The PDK used here is IHP SG13G2 with a modified .lib file: the timing, capacitance and power values were changed, while the .lef, .gds and wire RC files are unchanged. All results below are for the modified .lib, and differ from what the original PDK gives.

**src/rtl/cursor_ctrl.sv**
```systemverilog
// cursor_ctrl: moves a cursor over a square grid of register-bank cells from
// five debounced push buttons, and strobes RegWrite for a fixed number of
// clocks when select is pressed.
//
// Ports:
//   clk        system clock, all state on the rising edge
//   rst        asynchronous active-low reset
//   btn_up     raw button, row - 1 (wraps)
//   btn_down   raw button, row + 1 (wraps)
//   btn_left   raw button, col - 1 (wraps)
//   btn_right  raw button, col + 1 (wraps)
//   btn_sel    raw select button, starts a write strobe
//   addrW      cursor cell address, {row, col}
//   RegWrite   increment strobe, high for WR_HOLD clocks per select press
//   busy       high whenever the FSM is not idle
module cursor_ctrl #(
  parameter int unsigned BIT_ADDR   = 4,
  parameter int unsigned DEB_CYCLES = 50000,
  parameter int unsigned WR_HOLD    = 64
) (
  input  logic                clk,
  input  logic                rst,
  input  logic                btn_up,
  input  logic                btn_down,
  input  logic                btn_left,
  input  logic                btn_right,
  input  logic                btn_sel,
  output logic [BIT_ADDR-1:0] addrW,
  output logic                RegWrite,
  output logic                busy
);

  localparam int unsigned NBTN   = 5;
  localparam int unsigned HALF   = BIT_ADDR / 2;
  localparam int unsigned CNT_W  = (DEB_CYCLES > 2) ? $clog2(DEB_CYCLES) : 1;
  localparam int unsigned HOLD_W = (WR_HOLD > 2) ? $clog2(WR_HOLD) : 1;

  // Button bit positions inside the packed button vectors.
  localparam int unsigned B_RIGHT = 0;
  localparam int unsigned B_LEFT  = 1;
  localparam int unsigned B_DOWN  = 2;
  localparam int unsigned B_UP    = 3;
  localparam int unsigned B_SEL   = 4;

  localparam logic [CNT_W-1:0]  CNT_LAST  = CNT_W'(DEB_CYCLES - 1);
  localparam logic [HOLD_W-1:0] HOLD_LAST = HOLD_W'(WR_HOLD - 1);

  typedef enum logic [1:0] {
    IDLE    = 2'd0,
    WRITE   = 2'd1,
    RELEASE = 2'd2
  } state_t;

  logic [NBTN-1:0]  raw;
  logic [NBTN-1:0]  sync1;
  logic [NBTN-1:0]  sync2;
  logic [NBTN-1:0]  level;
  logic [NBTN-1:0]  level_prev;
  logic [NBTN-1:0]  press;
  logic [CNT_W-1:0] deb_cnt [NBTN];

  state_t           state;
  logic [HOLD_W-1:0] hold_cnt;

  logic [HALF-1:0]  row;
  logic [HALF-1:0]  col;

  assign raw = {btn_sel, btn_up, btn_down, btn_left, btn_right};
  assign row = addrW[BIT_ADDR-1:HALF];
  assign col = addrW[HALF-1:0];

  // Two-flop synchronizer on every raw button.
  always_ff @(posedge clk or negedge rst) begin
    if (!rst) begin
      sync1 <= '0;
      sync2 <= '0;
    end else begin
      sync1 <= raw;
      sync2 <= sync1;
    end
  end

  // Per-button debounce: the counter runs only while the synchronized value
  // disagrees with the accepted level; the level flips on the edge at which
  // the counter would reach DEB_CYCLES, so any shorter disagreement is lost.
  always_ff @(posedge clk or negedge rst) begin
    if (!rst) begin
      level <= '0;
      for (int i = 0; i < int'(NBTN); i++) begin
        deb_cnt[i] <= '0;
      end
    end else begin
      for (int i = 0; i < int'(NBTN); i++) begin
        if (sync2[i] == level[i]) begin
          deb_cnt[i] <= '0;
        end else if (deb_cnt[i] == CNT_LAST) begin
          level[i]   <= sync2[i];
          deb_cnt[i] <= '0;
        end else begin
          deb_cnt[i] <= deb_cnt[i] + CNT_W'(1);
        end
      end
    end
  end

  // One-cycle press events on rising edges of the debounced levels.
  always_ff @(posedge clk or negedge rst) begin
    if (!rst) begin
      level_prev <= '0;
      press      <= '0;
    end else begin
      level_prev <= level;
      press      <= level & ~level_prev;
    end
  end

  // Cursor / write-strobe FSM. Press events are single-cycle, so anything
  // arriving outside IDLE, or losing the priority race, is simply dropped.
  always_ff @(posedge clk or negedge rst) begin
    if (!rst) begin
      state    <= IDLE;
      hold_cnt <= '0;
      addrW    <= '0;
      RegWrite <= 1'b0;
      busy     <= 1'b0;
    end else begin
      case (state)
        IDLE: begin
          if (press[B_SEL]) begin
            state    <= WRITE;
            hold_cnt <= '0;
            RegWrite <= 1'b1;
            busy     <= 1'b1;
          end else if (press[B_UP]) begin
            addrW <= {row - HALF'(1), col};
          end else if (press[B_DOWN]) begin
            addrW <= {row + HALF'(1), col};
          end else if (press[B_LEFT]) begin
            addrW <= {row, col - HALF'(1)};
          end else if (press[B_RIGHT]) begin
            addrW <= {row, col + HALF'(1)};
          end
        end

        WRITE: begin
          if (hold_cnt == HOLD_LAST) begin
            state    <= RELEASE;
            RegWrite <= 1'b0;
          end else begin
            hold_cnt <= hold_cnt + HOLD_W'(1);
          end
        end

        RELEASE: begin
          // Wait for select to be let go so one press gives one strobe.
          if (!level[B_SEL]) begin
            state <= IDLE;
            busy  <= 1'b0;
          end
        end

        default: begin
          state    <= IDLE;
          RegWrite <= 1'b0;
          busy     <= 1'b0;
        end
      endcase
    end
  end

endmodule
```
**config.mk**
```make
export PLATFORM = ihp-sg13g2
export DESIGN_NAME = cursor_ctrl
export DESIGN_NICKNAME = d
export VERILOG_FILES = /design/src/rtl/cursor_ctrl.sv
export SDC_FILE = /design/constraint.sdc
export NUM_CORES = 1
export LEC_CHECK = 0
export BUFFER_PORTS_ARGS = -buffer_cell sg13g2_buf_2
export CORE_ASPECT_RATIO = 0.9
export CORE_UTILIZATION = 50
export CTS_CLUSTER_SIZE = 8
export DETAILED_ROUTE_END_ITERATION = 12
export HOLD_SLACK_MARGIN = 0.02
export LIB_FILES = /design/modified/sg13g2_stdcell_typ_1p20V_25C.lib
export PLACE_DENSITY = 0.69
export SKIP_LAST_GASP = 1
export SLEW_MARGIN = 30
export SYNTH_ARGS = -nofsm -noshare
export SYNTH_HDL_FRONTEND = slang
export SYNTH_SLANG_ARGS = --single-unit
```
**constraint.sdc**
```tcl
create_clock -name clk -period 3.8 [get_ports clk]
set_input_delay 0.57 -clock clk [delete_from_list [all_inputs] [get_ports clk]]
set_output_delay 0.57 -clock clk [all_outputs]
set_load 0.03 [all_outputs]
```
**ihp-sg13g2_excerpts/config.mk**
```make
# Some lines of ihp-sg13g2/config.mk
# The design's config.mk overrides what is set with ?=.
export DONT_USE_CELLS += \
sg13g2_lgcp_1 \
sg13g2_sighold \
sg13g2_slgcp_1 \
sg13g2_dfrbp_2
export MIN_ROUTING_LAYER    ?= Metal2
export MAX_ROUTING_LAYER    ?= Metal5
```
**ihp-sg13g2_excerpts/tech.lef**
```lef
# Some lines of ihp-sg13g2/lef/sg13g2_tech.lef
LAYER Metal1
  TYPE ROUTING ;
  DIRECTION HORIZONTAL ;
  PITCH 0.42 ;
  WIDTH 0.16 ;
END Metal1
LAYER Metal2
  TYPE ROUTING ;
  DIRECTION VERTICAL ;
  PITCH 0.48 ;
  WIDTH 0.20 ;
END Metal2
LAYER Metal3
  TYPE ROUTING ;
  DIRECTION HORIZONTAL ;
  PITCH 0.42 ;
  WIDTH 0.20 ;
END Metal3
LAYER Metal4
  TYPE ROUTING ;
  DIRECTION VERTICAL ;
  PITCH 0.48 ;
  WIDTH 0.20 ;
END Metal4
LAYER Metal5
  TYPE ROUTING ;
  DIRECTION HORIZONTAL ;
  PITCH 0.42 ;
  WIDTH 0.20 ;
END Metal5
# Some lines of ihp-sg13g2/lef/sg13g2_stdcell.lef
SITE CoreSite
  CLASS CORE ;
  SIZE 0.48 BY 3.78 ;
END CoreSite
```
**ihp-sg13g2_excerpts/setRC.tcl**
```tcl
# Some lines of ihp-sg13g2/setRC.tcl
# Resistance in kohm and capacitance in pF, per um of wire. Final timing uses extracted values instead.
set_layer_rc -layer Metal2 -resistance 2.53519E-03 -capacitance 1.69121E-04
set_layer_rc -layer Metal3 -resistance 1.54329E-03 -capacitance 1.82832E-04
set_layer_rc -layer Metal4 -resistance 6.31424E-04 -capacitance 1.66454E-04
set_layer_rc -layer Metal5 -resistance 6.84051E-04 -capacitance 8.57431E-05
set_wire_rc -signal -resistance 2.07259E-03 -capacitance 1.73072E-04
set_wire_rc -clock -resistance 2.48603E-03 -capacitance 1.44812E-04
```
**ihp-sg13g2_excerpts/modified/cells.lib**
```liberty
/* Modified .lib (not the original IHP SG13G2 values) */
/* An excerpt, not the whole library; the values are the modified ones that the flow read. Cells:
   for some kinds of gate, the type with the most instances after synthesis of run 1. Some cells of
   the worst setup path after synthesis of run 1 are included. Delay tables are given for some arcs
   of that path, cut to the rows and columns near its slews and loads. The other tables are samples,
   cut to their first index points. Everything else is left out. */
/* /design/modified/sg13g2_stdcell_typ_1p20V_25C.lib (modified) */
library (sg13g2_stdcell_typ_1p20V_25C) {
  delay_model : table_lookup;
  capacitive_load_unit (1,pf);
  leakage_power_unit : "1pW";
  time_unit : "1ns";
  voltage_unit : "1V";
  nom_voltage : 1.2;
  power_lut_template (POWER_7x7ds1) {
    variable_1 : input_transition_time;
    variable_2 : total_output_net_capacitance;
  }
  lu_table_template (TIMING_DELAY_7x7ds1) {
    variable_1 : input_net_transition;
    variable_2 : total_output_net_capacitance;
  }
  power_lut_template (passive_POWER_7x1ds1) {
    variable_1 : input_transition_time;
  }
  cell (sg13g2_a21oi_1) {
    area : 9.072;
    cell_leakage_power : 61.8176;
    pin (Y) {
      direction : "output";
      function : "!((A1*A2)+B1)";
    }
    pin (A1) {
      direction : "input";
      capacitance : 0.00253169;
    }
    pin (A2) {
      direction : "input";
      capacitance : 0.00256157;
    }
    pin (B1) {
      direction : "input";
      capacitance : 0.00241776;
    }
  }
  cell (sg13g2_a21oi_2) {
    area : 14.5152;
    pin (Y) {
      direction : "output";
      function : "!((A1*A2)+B1)";
      timing () {
        related_pin : "A2";
        timing_sense : negative_unate;
        timing_type : combinational;
        cell_rise (TIMING_DELAY_7x7ds1) {
          index_1 ("0.0186, 0.0966");
          index_2 ("0.001, 0.0468, 0.078");
          values ( \
            "0.0713936, 0.260012, 0.386474", \
            "0.109968, 0.306398, 0.433038" \
          );
        }
      }
    }
    pin (A1) {
      direction : "input";
      capacitance : 0.00488295;
    }
    pin (A2) {
      direction : "input";
      capacitance : 0.00510744;
    }
    pin (B1) {
      direction : "input";
      capacitance : 0.00473769;
    }
  }
  cell (sg13g2_and4_1) {
    area : 14.5152;
    cell_leakage_power : 106.336;
    pin (X) {
      direction : "output";
      function : "(A*B*C*D)";
      timing () {
        related_pin : "A";
        timing_sense : positive_unate;
        timing_type : combinational;
        cell_rise (TIMING_DELAY_7x7ds1) {
          index_1 ("0.0186, 0.0966");
          index_2 ("0.001, 0.0234, 0.039");
          values ( \
            "0.13085, 0.226147, 0.278551", \
            "0.165439, 0.261525, 0.313835" \
          );
        }
      }
    }
    pin (A) {
      direction : "input";
      capacitance : 0.00279633;
    }
    pin (B) {
      direction : "input";
      capacitance : 0.00294503;
    }
    pin (C) {
      direction : "input";
      capacitance : 0.0029396;
    }
    pin (D) {
      direction : "input";
      capacitance : 0.002949;
    }
  }
  cell (sg13g2_buf_1) {
    area : 7.2576;
    cell_leakage_power : 51.849;
    pin (X) {
      direction : "output";
      function : "A";
    }
    pin (A) {
      direction : "input";
      capacitance : 0.00196915;
    }
  }
  cell (sg13g2_buf_4) {
    area : 14.5152;
    pin (X) {
      direction : "output";
      function : "A";
      timing () {
        related_pin : "A";
        timing_sense : positive_unate;
        timing_type : combinational;
        cell_fall (TIMING_DELAY_7x7ds1) {
          index_1 ("0.0186, 0.0966");
          index_2 ("0.001, 0.0936");
          values ( \
            "0.0780558, 0.158308", \
            "0.124806, 0.206319" \
          );
        }
      }
    }
    pin (A) {
      direction : "input";
      capacitance : 0.00322087;
    }
  }
  cell (sg13g2_dfrbpq_1) {
    area : 48.9888;
    cell_leakage_power : 377.782;
    pin (Q) {
      direction : "output";
      function : "IQ";
      timing () {
        related_pin : "CLK";
        timing_sense : non_unate;
        timing_type : rising_edge;
        cell_rise (TIMING_DELAY_7x7ds1) {
          index_1 ("0.0186, 0.0966, 0.174");
          index_2 ("0.001, 0.0234, 0.039");
          values ( \
            "0.223526, 0.316825, 0.378767", \
            "0.277253, 0.371374, 0.433482", \
            "0.313959, 0.407907, 0.47" \
          );
        }
      }
    }
    pin (CLK) {
      direction : "input";
      capacitance : 0.0025758;
      internal_power () {
        rise_power (passive_POWER_7x1ds1) {
          index_1 ("0.0186, 0.0966");
          values ( \
            "0.0109363, 0.0105539" \
          );
        }
      }
    }
    pin (D) {
      direction : "input";
      capacitance : 0.00132025;
    }
    pin (RESET_B) {
      direction : "input";
      capacitance : 0.00473059;
    }
    ff (IQ,IQN) {
      clear : "RESET_B'";
      clocked_on : "CLK";
      next_state : "D";
    }
  }
  cell (sg13g2_inv_1) {
    area : 5.4432;
    cell_leakage_power : 24.5712;
    pin (Y) {
      direction : "output";
      function : "!(A)";
      timing () {
        related_pin : "A";
        timing_sense : negative_unate;
        timing_type : combinational;
        cell_rise (TIMING_DELAY_7x7ds1) {
          index_1 ("0.0186, 0.0966");
          index_2 ("0.001, 0.0234");
          values ( \
            "0.038456, 0.158757", \
            "0.0744885, 0.238199" \
          );
        }
      }
    }
    pin (A) {
      direction : "input";
      capacitance : 0.0025807;
    }
  }
  cell (sg13g2_mux2_1) {
    area : 18.144;
    cell_leakage_power : 199.535;
    pin (X) {
      direction : "output";
      function : "(!S*A0)+(S*A1)";
      timing () {
        related_pin : "A0";
        timing_sense : positive_unate;
        timing_type : combinational;
        cell_rise (TIMING_DELAY_7x7ds1) {
          index_1 ("0.0186, 0.0966, 0.174");
          index_2 ("0.001, 0.0234, 0.039");
          values ( \
            "0.100314, 0.189982, 0.246345", \
            "0.145406, 0.235497, 0.291982", \
            "0.176091, 0.267316, 0.323983" \
          );
        }
      }
    }
    pin (A0) {
      direction : "input";
      capacitance : 0.00291958;
    }
    pin (A1) {
      direction : "input";
      capacitance : 0.00302884;
    }
    pin (S) {
      direction : "input";
      capacitance : 0.00530283;
    }
  }
  cell (sg13g2_nand4_1) {
    area : 10.8864;
    cell_leakage_power : 47.6173;
    pin (Y) {
      direction : "output";
      function : "!(A*B*C*D)";
      timing () {
        related_pin : "B";
        timing_sense : negative_unate;
        timing_type : combinational;
        cell_fall (TIMING_DELAY_7x7ds1) {
          index_1 ("0.0966, 0.174");
          index_2 ("0.001, 0.0234");
          values ( \
            "0.192267, 0.556825", \
            "0.228761, 0.616958" \
          );
        }
      }
    }
    pin (A) {
      direction : "input";
      capacitance : 0.00267006;
    }
    pin (B) {
      direction : "input";
      capacitance : 0.00279962;
    }
    pin (C) {
      direction : "input";
      capacitance : 0.00281704;
    }
    pin (D) {
      direction : "input";
      capacitance : 0.00278939;
    }
  }
  cell (sg13g2_nor2_1) {
    area : 7.2576;
    cell_leakage_power : 34.8279;
    pin (Y) {
      direction : "output";
      function : "!(A+B)";
      timing () {
        related_pin : "A";
        timing_sense : negative_unate;
        timing_type : combinational;
        cell_rise (TIMING_DELAY_7x7ds1) {
          index_1 ("0.0186, 0.0966, 0.174");
          index_2 ("0.001, 0.0234");
          values ( \
            "0.0453037, 0.18675", \
            "0.0708594, 0.220363", \
            "0.0847454, 0.249692" \
          );
        }
      }
      internal_power () {
        related_pin : "B";
        rise_power (POWER_7x7ds1) {
          index_1 ("0.0186, 0.0966");
          index_2 ("0.001, 0.0234");
          values ( \
            "0.00135263, 0.00160562", \
            "0.00130212, 0.00145224" \
          );
        }
      }
    }
    pin (A) {
      direction : "input";
      capacitance : 0.00374004;
    }
    pin (B) {
      direction : "input";
      capacitance : 0.00359044;
    }
  }
  cell (sg13g2_o21ai_1) {
    area : 9.072;
    cell_leakage_power : 58.2544;
    pin (Y) {
      direction : "output";
      function : "!((A1+A2)*B1)";
      timing () {
        related_pin : "A1";
        timing_sense : negative_unate;
        timing_type : combinational;
        cell_rise (TIMING_DELAY_7x7ds1) {
          index_1 ("0.0186, 0.0966");
          index_2 ("0.001, 0.0234");
          values ( \
            "0.0775361, 0.259407", \
            "0.110604, 0.296997" \
          );
        }
      }
    }
    pin (A1) {
      direction : "input";
      capacitance : 0.0032704;
    }
    pin (A2) {
      direction : "input";
      capacitance : 0.00324038;
    }
    pin (B1) {
      direction : "input";
      capacitance : 0.00311334;
    }
  }
  cell (sg13g2_or2_1) {
    area : 9.072;
    cell_leakage_power : 62.0433;
    pin (X) {
      direction : "output";
      function : "(A+B)";
      timing () {
        related_pin : "A";
        timing_sense : positive_unate;
        timing_type : combinational;
        cell_fall (TIMING_DELAY_7x7ds1) {
          index_1 ("0.0966, 0.174, 0.3294");
          index_2 ("0.001, 0.0234");
          values ( \
            "0.236851, 0.363863", \
            "0.276634, 0.406911", \
            "0.33433, 0.471236" \
          );
        }
      }
    }
    pin (A) {
      direction : "input";
      capacitance : 0.00259219;
    }
    pin (B) {
      direction : "input";
      capacitance : 0.00241198;
    }
  }
  cell (sg13g2_or3_1) {
    area : 12.7008;
    pin (X) {
      direction : "output";
      function : "(A+B+C)";
      timing () {
        related_pin : "B";
        timing_sense : positive_unate;
        timing_type : combinational;
        cell_fall (TIMING_DELAY_7x7ds1) {
          index_1 ("0.0186, 0.0966");
          index_2 ("0.001, 0.0234");
          values ( \
            "0.248528, 0.394002", \
            "0.303168, 0.449162" \
          );
        }
      }
    }
    pin (A) {
      direction : "input";
      capacitance : 0.00272394;
    }
    pin (B) {
      direction : "input";
      capacitance : 0.00265401;
    }
    pin (C) {
      direction : "input";
      capacitance : 0.00252323;
    }
  }
  cell (sg13g2_xnor2_1) {
    area : 14.5152;
    cell_leakage_power : 97.3835;
    pin (Y) {
      direction : "output";
      function : "!(A^B)";
      timing () {
        related_pin : "A";
        timing_sense : non_unate;
        timing_type : combinational;
        cell_rise (TIMING_DELAY_7x7ds1) {
          index_1 ("0.0186, 0.0966, 0.174");
          index_2 ("0.001, 0.0234, 0.039");
          values ( \
            "0.0756106, 0.259117, 0.384122", \
            "0.113894, 0.30383, 0.429342", \
            "0.137676, 0.34245, 0.469046" \
          );
        }
      }
      internal_power () {
        related_pin : "B";
        rise_power (POWER_7x7ds1) {
          index_1 ("0.0186, 0.0966");
          index_2 ("0.001, 0.0234, 0.039");
          values ( \
            "0.00652282, 0.00649571, 0.00634773", \
            "0.00624633, 0.0063756, 0.00634418" \
          );
        }
      }
    }
    pin (A) {
      direction : "input";
      capacitance : 0.00517205;
    }
    pin (B) {
      direction : "input";
      capacitance : 0.00468125;
    }
  }
}
```
Results with the modified .lib:
# Yosys cells after proc, flatten, opt, wreduce, memory -nomap -nowiden
# Cells that the tools add are included.
# totals
regBits	119
input_bits	7
out_inout_bits	6
elab_cells	100
# classes
n_addsub	10
eq_ne	17
mux	26
bitwise_logic	12
reduce_logical	15
# op_table
operator	n
$mux W16	10
$add A16 B1 Y16 const B	5
$eq A16 B16 Y1 const B	5
$reduce_and A3 Y1	5
$mux W6	2
$pmux W6 S2	1
$mux W2	5
$not A1 Y1	10
$reduce_and A2 Y1	5
$mux W4	2
$ne A2 B2 Y1 const B	4
$add A6 B1 Y6 const B	1
$eq A6 B6 Y1 const B	1
$pmux W1 S3	2
$pmux W2 S3	1
$reduce_bool A2 Y1	3
$and A5 B5 Y5	1
$eq A1 B1 Y1	5
$not A5 Y5	1
$reduce_and A5 Y1	1
$add A2 B1 Y2 const B	2
$sub A2 B1 Y2 const B	2
$mux W1	3
$eq A2 B1 Y1 const B	1
2 further kinds	2

# Depth between registers and ports, before layout
# Gate-level depths: netlist of run 1.
# logic_depth
depth_word	5
ltp_mapped	7
mapped_depth_nobuf	4

# Least setup slack after synthesis of run 1
# OpenSTA, ideal clock, no wires.
# synth_timing
path_kind	reg-to-reg
start	register deb_cnt[17] (netlist bit)
end	register deb_cnt[31] (netlist bit)
setup_time_ps	186
arrival_time_ps	1469
required_ps	3614
setup_slack_ps	2145
stages_incl_launch_ff	6
n_path_buf	1
period_less_slack_ps	1655
cell_sequence	dfrbpq_1 nand4_1 or2_1 buf_4 or3_1 a21oi_2
# synth_via
elab_chain_cells	3
elab_cells_between_ends	4
classes_between	1 x add/sub; 1 x eq/ne; 2 x mux
# synth_rtl
item	line	rtl
from (decl)	60	logic [CNT_W-1:0] deb_cnt [NBTN];
from (signal, indexed assignment)	100	deb_cnt[i] <= deb_cnt[i] + CNT_W'(1);
$add A16 B1 Y16 / $eq A16 B16 Y1 (equally long branches)	100, 96	
$mux W16 (*)	96	end else if (deb_cnt[i] == CNT_LAST) begin
$mux W16 (*)	94	if (sync2[i] == level[i]) begin
# Every way passes the cells marked *; elsewhere a longest branch is shown, timed or not.
# A chain may end at the register's enable or synchronous reset.

# Final worst setup path of run 1
# layout_timing
start	register deb_cnt[64] (netlist bit)
end	register deb_cnt[79] (netlist bit)
# The elaborated chain is that of the path after synthesis.

# Cells and area after synthesis of run 1, for the excerpt's cell types
# synth_cells_by_type
cell	n	total_area_um2
dfrbpq_1	119	5829.7
nor2_1	96	696.7
xnor2_1	51	740.3
nand4_1	28	304.8
buf_1	22	159.7
inv_1	17	92.5
o21ai_1	14	127.0
mux2_1	9	163.3
a21oi_1	9	81.6
or2_1	9	81.6
and4_1	6	87.1
buf_4	5	72.6
or3_1	3	38.1
a21oi_2	2	29.0
other types (15)	167	1758.2
total	557	10262.2

# Worst setup path after synthesis of run 1, arc by arc
# OpenSTA, ideal clock, no wires.
# synth_path_start
path_kind	reg-to-reg
launch_clk_at_ns	0.0000
# synth_path_arcs
cell	pins	edge_in_out	input_slew_ns	load_pF	cell_delay_ns	t_out_ns
dfrbpq_1	CLK->Q	rise->rise	0.0000	0.0164	0.2745	0.2745
nand4_1	B->Y	rise->fall	0.1088	0.0100	0.3464	0.6209
or2_1	A->X	fall->fall	0.2995	0.0031	0.3358	0.9567
buf_4	A->X	fall->fall	0.0670	0.0177	0.1217	1.0784
or3_1	B->X	fall->fall	0.0376	0.0050	0.2880	1.3664
a21oi_2	A2->Y	fall->rise	0.0790	0.0013	0.1026	1.4690
# synth_path_end
arrival_time_ns	1.4690
required_ns	3.6139
setup_slack_ns	2.1449

Results with the modified .lib:
==> results.py, run 1 <==
metrics = {
    "status": {
        "status": "finished with violations",
        "violations": "max-fanout violations",
    },
    "clock_tree": {
        "cts_buffers": 49,
        "h-tree-depth": 5,
        "postCtsSetupRepairBufs": 0,
        "root_buffer": "buf_8",
        "clock_path_buffers": 3,
        "clk_pin_slew_worst_paths_ns": 0.03,
        "cts-hold-fix-buffers": 0,
        "numClockSinks": 119,
        "cts_tree": "built",
        "cts_resized": 0,
        "clkLatencyLatePin_ns": 0.44,
    },
    "yosys": {
        "synth_cell_types": 29,
        "syn_inst": 557,
        "ys_ff_latch": 119,
        "syn_area_per_cell_sq_um": 18.4,
        "yosys_warnings": 1,
        "synth_ff_type": "dfrbpq_1",
        "seq_area_frac_synth": 0.568,
        "syn_area_sq_um": 10300,
        "syn_nets": 564,
    },
    "route": {
        "vias": 3806,
        "route.detailed.wl_per_inst_um": 21.7,
        "detail-route-antenna-nets": 0,
        "drc": 0,
        "drt-initial-drc-count": 145,
        "drt_first_pass_iters": 4,
        "wl_um": 13300,
        "vias_per_cell": 6.22,
    },
    "cells_and_area": {
        "final_cell_area_sq_um": 11700,
        "layout_common_cells": "dfrbpq_1, nor2_1, xnor2_1, buf_8",
        "diodes": 0,
        "drive_gt1_frac": 0.106,
        "syn2layout_area_growth_pct": 13.9,
        "fin_cells": 612,
        "fin_nets": 612,
        "final_common_cell": "dfrbpq_1",
    },
    "floorplan": {
        "dieWidth_um": 186,
        "core-area_sq_um": 19900,
        "initial_utilization": 0.515,
        "die_h_um": 171,
        "rows": 35,
        "tapCellCount": 0,
        "num_io_pins": 13,
        "die_area_sq_um": 31800,
    },
    "critical_path": {
        "cp-start-kind": "register",
        "critical_path.slowest_cell": "nand4_1",
        "crit_buf_inv": 0,
        "path_cells": "nand4_1 > or2_2 > or3_1 > a21oi_2",
        "cpPeakStageDelay_ns": 0.85,
        "crit_arrival_ns": 2.72,
        "cp.required_ns": 4.05,
        "path_class": "register to register",
        "worst-path-max-fanout": 8,
        "worst_setup_path_end_kind": "register",
        "cp_top_family": "simple AND/OR/NAND/NOR gates",
    },
    "power": {
        "peakVddDrop_mv": 4.00,
        "powerDensity_nw_per_um2": 263,
        "p_leak_nw": 287,
        "total_power_w": 0.00308,
    },
    "global_route": {
        "antenna_found_initial": 0,
        "grtUsageTotal": 0.0597,
        "grt_pass1_wl_um": 22700,
        "grt_max_degree": 17,
        "overflow": 0,
        "grt_pass1_vias": 3892,
    },
    "timing": {
        "final-setup-viol-count": 0,
        "worstMarginPinSlew_ns": 0.860,
        "hold_violations": 0,
        "slew_headroom": 0.657,
        "rsz0062_at_grt": "no",
        "drv_fanout": 1,
        "finalCritPeriodShare": 0.650,
        "skew_ns": 0.00668,
        "slew_viol_final": 0,
        "fmax_mhz": 405,
        "hold_slack_ns": 0.248,
        "period_minus_slack_ns": 2.47,
        "finalSetupTns_ns": 0,
    },
    "placement": {
        "gp_congestion": 0.448,
        "post-dp-hpwl_um": 9050,
        "place_inst": 554,
        "io_buffers": 12,
        "placed_cell_area_sq_um": 10100,
    },
    "min_path": {
        "hold_path_class": "input pin to register",
    },
    "flow_run": {
        "max_cap_viol_count": 0,
    },
}
cell usage after synthesis (12+ instances only):
cell type,instances,area (sq um)
dfrbpq_1,119,5830
nor2_1,96,697
xnor2_1,51,740
nand2_1,28,203
nand4_1,28,305
xor2_1,28,406
nand3_1,24,218
buf_1,22,160
nor4_1,20,218
inv_1,17,92.5
nor3_1,14,127
o21ai_1,14,127
nor2b_1,13,118
buf_2,12,109
state kept, by name, summed over array words and instances (netlist names), 2 cells and up:
register and cells:
deb_cnt 80, hold_cnt 6, level 5, level_prev 5
press 5, sync1 5, sync2 5, addrW 4
state 2
final timing paths:
path | startpoint | end | slack, ns | depth (start not counted)
setup / recovery | deb_cnt[64]$_DFF_PN0_ | deb_cnt[79]$_DFF_PN0_ | 1.33 | 4
hold / removal | btn_left | sync1[1]$_DFF_PN0_ | 0.25 | 1
setup reg to reg | deb_cnt[64]$_DFF_PN0_ | deb_cnt[79]$_DFF_PN0_ | 1.33 | 4
hold reg to reg | sync1[0]$_DFF_PN0_ | sync2[0]$_DFF_PN0_ | 0.28 | 0
max in group asynchronous | rst | sync1[1]$_DFF_PN0_ | 2.40 | 4
min in group asynchronous | rst | deb_cnt[10]$_DFF_PN0_ | 0.63 | 2
through the flow:
stage | util | setup WS, ns
after floorplan | - | 2.14
after global placement | 0.508 | 1.47
after detailed placement | 0.508 | 1.36
after CTS | 0.586 | 1.34
after global routing | 0.586 | 1.14
final | 0.586 | 1.33
report_power, final:
| part | internal (W) | switching (W) |
|---|---|---|
| clock network | 0.000891 | 0.000440 |
| registers | 0.00169 | 0.0000114 |
| logic | 0.0000102 | 0.0000303 |
metal layers:
layer   track usage  vias to the layer above  wire [um]
Metal1            -                     2051          -
Metal2        0.152                     1712       7370
Metal3       0.0926                       43       5710
Metal4            0                        0        176
Metal5            0                        -          0
cell families (layout without fill, tap and decap cells):
family	after synthesis	count (layout)	synth area share
AOI/OAI and AO/OA	27	27	0.0256
buffers and inverters	60	115	0.0514
muxes	9	9	0.0159
DFF	119	119	0.568
and+or+nand+nor	263	263	0.227
xor gates and xnor gates	79	79	0.112
final cells by class:
type,count,area (sq um)
clock buffer,49,1500
clock inverter,9,49.0
fill,993,8250
inverter,17,92.5
multi-input combinational,378,3900
sequential,119,5830
timing repair buffer,40,312
Note: power is estimated with default switching activity, not from simulation.
==> run 2: changes to the inputs <==
Clock period 3.8 ns to 2.3 ns, I/O delays scaled along.
Results with the modified .lib:
==> results.py, run 2 (synthesis gave the netlist of run 1 again) <==
metrics = {
    "critical_path": {
        "crit_arrival_ns": 2.20,
        "cp.required_ns": 2.54,
        "startpoint": "deb_cnt[16]$_DFF_PN0_",
        "worst_setup_path_end_kind": "register",
        "worst-path-max-fanout": 6,
        "cp-start-kind": "register",
        "path_class": "register to register",
        "r2r-start": "deb_cnt[16]$_DFF_PN0_",
    },
    "route": {
        "route.detailed.wl_per_inst_um": 21.9,
        "metal4WireLength_um": 321,
        "wl_metal2_um": 7480,
        "wl_metal3_um": 5860,
        "vias": 3934,
        "drt_first_pass_iters": 4,
        "detail-route-antenna-nets": 0,
        "vias_per_cell": 6.31,
        "drt-initial-drc-count": 184,
        "wl_um": 13700,
        "top_layer": "Metal5",
        "drc": 0,
    },
    "power": {
        "peakVddDrop_mv": 6.45,
        "power_frac_comb": 0.014,
        "swShare": 0.156,
        "p_leak_nw": 286,
        "powerDensity_nw_per_um2": 430,
        "p_sw_w": 0.000794,
        "p_int_w": 0.00429,
        "seqPwrFrac": 0.554,
        "clock_power_share": 0.432,
    },
    "floorplan": {
        "core-area_sq_um": 19900,
        "dieWidth_um": 186,
        "die_h_um": 171,
        "rows": 35,
        "die_area_sq_um": 31800,
        "initial_utilization": 0.515,
        "num_io_pins": 13,
        "tapCellCount": 0,
    },
    "timing": {
        "finalSetupTns_ns": 0,
        "worstMarginPinSlew_ns": 0.604,
        "slew_viol_final": 0,
        "fmax_mhz": 510,
        "slew_headroom": 0.759,
        "hold_slack_ns": 0.230,
        "drv_fanout": 1,
        "final-setup-viol-count": 0,
        "rsz0062_at_grt": "no",
        "skew_ns": 0.00566,
        "period_minus_slack_ns": 1.96,
        "hold_violations": 0,
        "finalCritPeriodShare": 0.853,
    },
    "placement": {
        "placed_cell_area_sq_um": 10200,
        "gp_congestion": 0.448,
        "io_buffers": 12,
        "post-dp-hpwl_um": 9480,
    },
    "clock_tree": {
        "clkLatencyLatePin_ns": 0.44,
        "clk_pin_slew_worst_paths_ns": 0.03,
        "h-tree-depth": 5,
        "numClockSinks": 119,
        "cts_tree": "built",
        "cts_buffers": 49,
        "root_buffer": "buf_8",
        "cts_resized": 0,
        "postCtsSetupRepairBufs": 0,
        "clock_path_buffers": 3,
    },
    "cells_and_area": {
        "top_regs": "deb_cnt x80, hold_cnt x6",
        "drive_gt1_frac": 0.104,
        "top_register": "deb_cnt",
        "final_cell_area_sq_um": 11800,
        "diodes": 0,
        "largest_reg_flops": 80,
        "fin_nets": 623,
        "layout_common_cells": "dfrbpq_1, nor2_1, xnor2_1, buf_1, buf_8",
        "syn2layout_area_growth_pct": 15.2,
        "final_common_cell": "dfrbpq_1",
    },
    "global_route": {
        "grt_max_degree": 17,
        "grt_pass1_vias": 3954,
        "grtUsageTotal": 0.0603,
        "overflow": 0,
        "antenna_found_initial": 0,
        "grt_pass1_wl_um": 23000,
    },
    "min_path": {
        "hold_path_class": "input pin to async pin",
    },
    "status": {
        "violations": "max-fanout violations",
        "status": "finished with violations",
    },
    "flow_run": {
        "max_cap_viol_count": 0,
    },
}
-- run 2: worst paths after layout --
path,end,slack (ns),cells after the start
max reg2reg,deb_cnt[31]$_DFF_PN0_,0.34,4
min,deb_cnt[10]$_DFF_PN0_,0.23,1
max in group asynchronous,press[0]$_DFF_PN0_,1.37,3
min in group clk,sync2[4]$_DFF_PN0_,0.28,0
max,deb_cnt[31]$_DFF_PN0_,0.34,4
min reg2reg,sync2[4]$_DFF_PN0_,0.28,0
-- run 2: worst max-delay path, cell delays in order (launching register included) --
cell and delay (ns):
dfrbpq_1 0.34, nand4_1 0.43, or2_1 0.50, or3_1 0.39, a21oi_2 0.11
-- run 2: area by class of cell --
class                   count  area, sq um
inverters                  17         92.5
flip-flops and latches    119         5830
clock buffers              49         1500
fillers                   958         8120
clock inverters             9         49.0
multi-input cells         378         3900
repair buffers             51          437
-- run 2: what timing repair did --
action	4_1_cts	5_1_grt
hold buffers	5	0
endpoints found under the hold margin	5	0
setup endpoints to repair	0	0
-- run 2: power groups by stage --
stage          clock network [W]   logic, W  registers [W]
6_report                 0.00220  0.0000714        0.00282
3_3_place_gp                   0  0.0000666        0.00284
2_1_floorplan                  0  0.0000389        0.00284
5_1_grt                  0.00233  0.0000819        0.00282
3_5_place_dp                   0  0.0000689        0.00284
4_1_cts                  0.00223  0.0000736        0.00282
-- run 2: layer usage --
metal   global-route usage  up-vias
Metal5                   0        -
Metal4            0.000422        2
Metal3              0.0921       75
Metal2               0.155     1776
Metal1                   -     2081
-- run 2: through the flow --
| step | cells | util | total power [W] | setup slack [ns] |
|---|---|---|---|---|
| after floorplan | 557 | - | 0.00287 | 0.645 |
| after global placement | 560 | 0.511 | 0.00291 | 0.402 |
| after detailed placement | 560 | 0.511 | 0.00291 | 0.345 |
| after CTS | 623 | 0.593 | 0.00512 | 0.353 |
| after global routing | 623 | 0.593 | 0.00523 | 0.156 |
| final | 623 | 0.593 | 0.00509 | 0.338 |
==> run 3: changes to the inputs <==
Settings changed: REMOVE_ABC_BUFFERS from default to 1, SLEW_MARGIN 30 to 20.
Results with the modified .lib:
==> results.py, run 3 (synthesis gave the netlist of run 1 again) <==
metrics = {
    "placement": {
        "post-dp-hpwl_um": 8990,
        "place_ws_ns": 0.415,
        "place_inst": 560,
        "io_buffers": 12,
        "placed_cell_area_sq_um": 10200,
        "gp_congestion": 0.457,
    },
    "floorplan": {
        "core-area_sq_um": 19900,
        "rows": 35,
        "tapCellCount": 0,
        "num_io_pins": 13,
        "dieWidth_um": 186,
        "die_area_sq_um": 31800,
        "initial_utilization": 0.515,
        "die_h_um": 171,
    },
    "clock_tree": {
        "cts_buffers": 49,
        "numClockSinks": 119,
        "cts_resized": 0,
        "cts-hold-fix-buffers": 5,
        "clkLatencyLatePin_ns": 0.44,
        "postCtsSetupRepairBufs": 0,
        "clk_pin_slew_worst_paths_ns": 0.03,
        "h-tree-depth": 5,
        "cts_tree": "built",
        "clock_path_buffers": 3,
        "root_buffer": "buf_8",
    },
    "route": {
        "drc": 0,
        "route.detailed.wl_per_inst_um": 20.7,
        "drt_first_pass_iters": 4,
        "vias": 3774,
        "detail-route-antenna-nets": 0,
        "wl_um": 12900,
        "drt-initial-drc-count": 163,
        "vias_per_cell": 6.06,
    },
    "critical_path": {
        "crit_arrival_ns": 2.17,
        "path_cells": "nand4_1 > or4_1 > o21ai_1 > nor2_1",
        "cp-start-kind": "register",
        "r2r-start": "deb_cnt[48]$_DFF_PN0_",
        "reg2reg_slack_ns": 0.38,
        "crit_buf_inv": 0,
        "worst-path-max-fanout": 6,
        "reg2reg_to": "deb_cnt[62]$_DFF_PN0_",
        "worst_setup_path_end_kind": "register",
        "critical_path.slowest_cell": "or4_1",
        "worst_r2r_path_depth": 4,
        "cpPeakStageDelay_ns": 0.54,
        "cp.required_ns": 2.55,
        "cp_top_family": "simple AND/OR/NAND/NOR gates",
        "path_class": "register to register",
    },
    "global_route": {
        "overflow": 0,
        "grt_max_degree": 17,
        "grtUsageTotal": 0.0584,
        "antenna_found_initial": 0,
        "grt_pass1_wl_um": 22200,
        "grt_pass1_vias": 3903,
    },
    "power": {
        "total_power_w": 0.00509,
        "p_leak_nw": 285,
        "powerDensity_nw_per_um2": 431,
        "peakVddDrop_mv": 5.45,
    },
    "cells_and_area": {
        "top_register": "deb_cnt",
        "diodes": 0,
        "layout_common_cells": "dfrbpq_1, nor2_1, xnor2_1, buf_8, buf_1",
        "drive_gt1_frac": 0.106,
        "final_cell_area_sq_um": 11800,
        "largest_reg_flops": 80,
        "top_regs": "deb_cnt x80, hold_cnt x6",
        "syn2layout_area_growth_pct": 15.2,
        "fill_cells": 975,
        "fin_cells": 623,
        "post-route-util": 0.593,
        "fin_nets": 623,
        "final_common_cell": "dfrbpq_1",
    },
    "min_path": {
        "hold_path_class": "register to register",
        "hold_depth": 0,
        "hold_start": "sync1[3]$_DFF_PN0_",
        "holdPathEnd": "sync2[3]$_DFF_PN0_",
    },
    "status": {
        "status": "finished with violations",
        "violations": "max-fanout violations",
    },
    "timing": {
        "slew_viol_final": 0,
        "worstMarginPinSlew_ns": 0.580,
        "final-setup-viol-count": 0,
        "skew_ns": 0.00690,
        "period_minus_slack_ns": 1.92,
        "finalCritPeriodShare": 0.834,
        "drv_fanout": 1,
        "fmax_mhz": 521,
        "worst_slack_ns": 0.381,
        "slew_headroom": 0.769,
        "hold_violations": 0,
        "rsz0062_at_grt": "no",
    },
    "flow_run": {
        "max_cap_viol_count": 0,
    },
}
run 3: cell count changes in the layout (fill, tap and decap cells not counted):
cell   change
buf_2      +1
buf_1      -1
run 3: per-stage QoR:
| step | hold slack (ns) | setup TNS, ns |
|---|---|---|
| floorplan | 0.265 | -0.309 |
| global placement | 0.267 | 0 |
| detailed placement | 0.266 | 0 |
| CTS | 0.277 | 0 |
| global route | 0.281 | 0 |
| finish | 0.277 | 0 |
run 3: final cells by class:
cell class              instances  area [sq um]  area share
inverters                      17          92.5     0.00783
clock inverters                 9          49.0     0.00414
multi-input cells             378          3900       0.330
clock buffers                  49          1500       0.127
repair buffers                 51           439      0.0372
flip-flops and latches        119          5830       0.493
run 3: layer usage:
layer,wire length (um),share of wire,track usage
Metal2,7060,0.55,0.145
Metal3,5760,0.45,0.0942
Metal4,100,0.0077,0
Metal5,0,0,0
run 3: power by group:
group | total (W) | internal, W | switching [W]
Combinational | 0.0000700 | 0.0000205 | 0.0000495
Clock | 0.00220 | 0.00147 | 0.000730
Sequential | 0.00282 | 0.00280 | 0.0000186
Total | 0.00509 | 0.00429 | 0.000798
run 3: how the worst max path moves through the flow:
stage	startpoint	end	slack (ns)	cells after the start
finish	deb_cnt[48]$_DFF_PN0_	deb_cnt[62]$_DFF_PN0_	0.38	4
global route	deb_cnt[48]$_DFF_PN0_	deb_cnt[54]$_DFF_PN0_	0.27	4
CTS	deb_cnt[48]$_DFF_PN0_	deb_cnt[62]$_DFF_PN0_	0.41	4
detailed placement	deb_cnt[48]$_DFF_PN0_	deb_cnt[62]$_DFF_PN0_	0.42	4
global placement	deb_cnt[0]$_DFF_PN0_	deb_cnt[6]$_DFF_PN0_	0.47	4
floorplan	deb_cnt[0]$_DFF_PN0_	deb_cnt[14]$_DFF_PN0_	-0.03	4
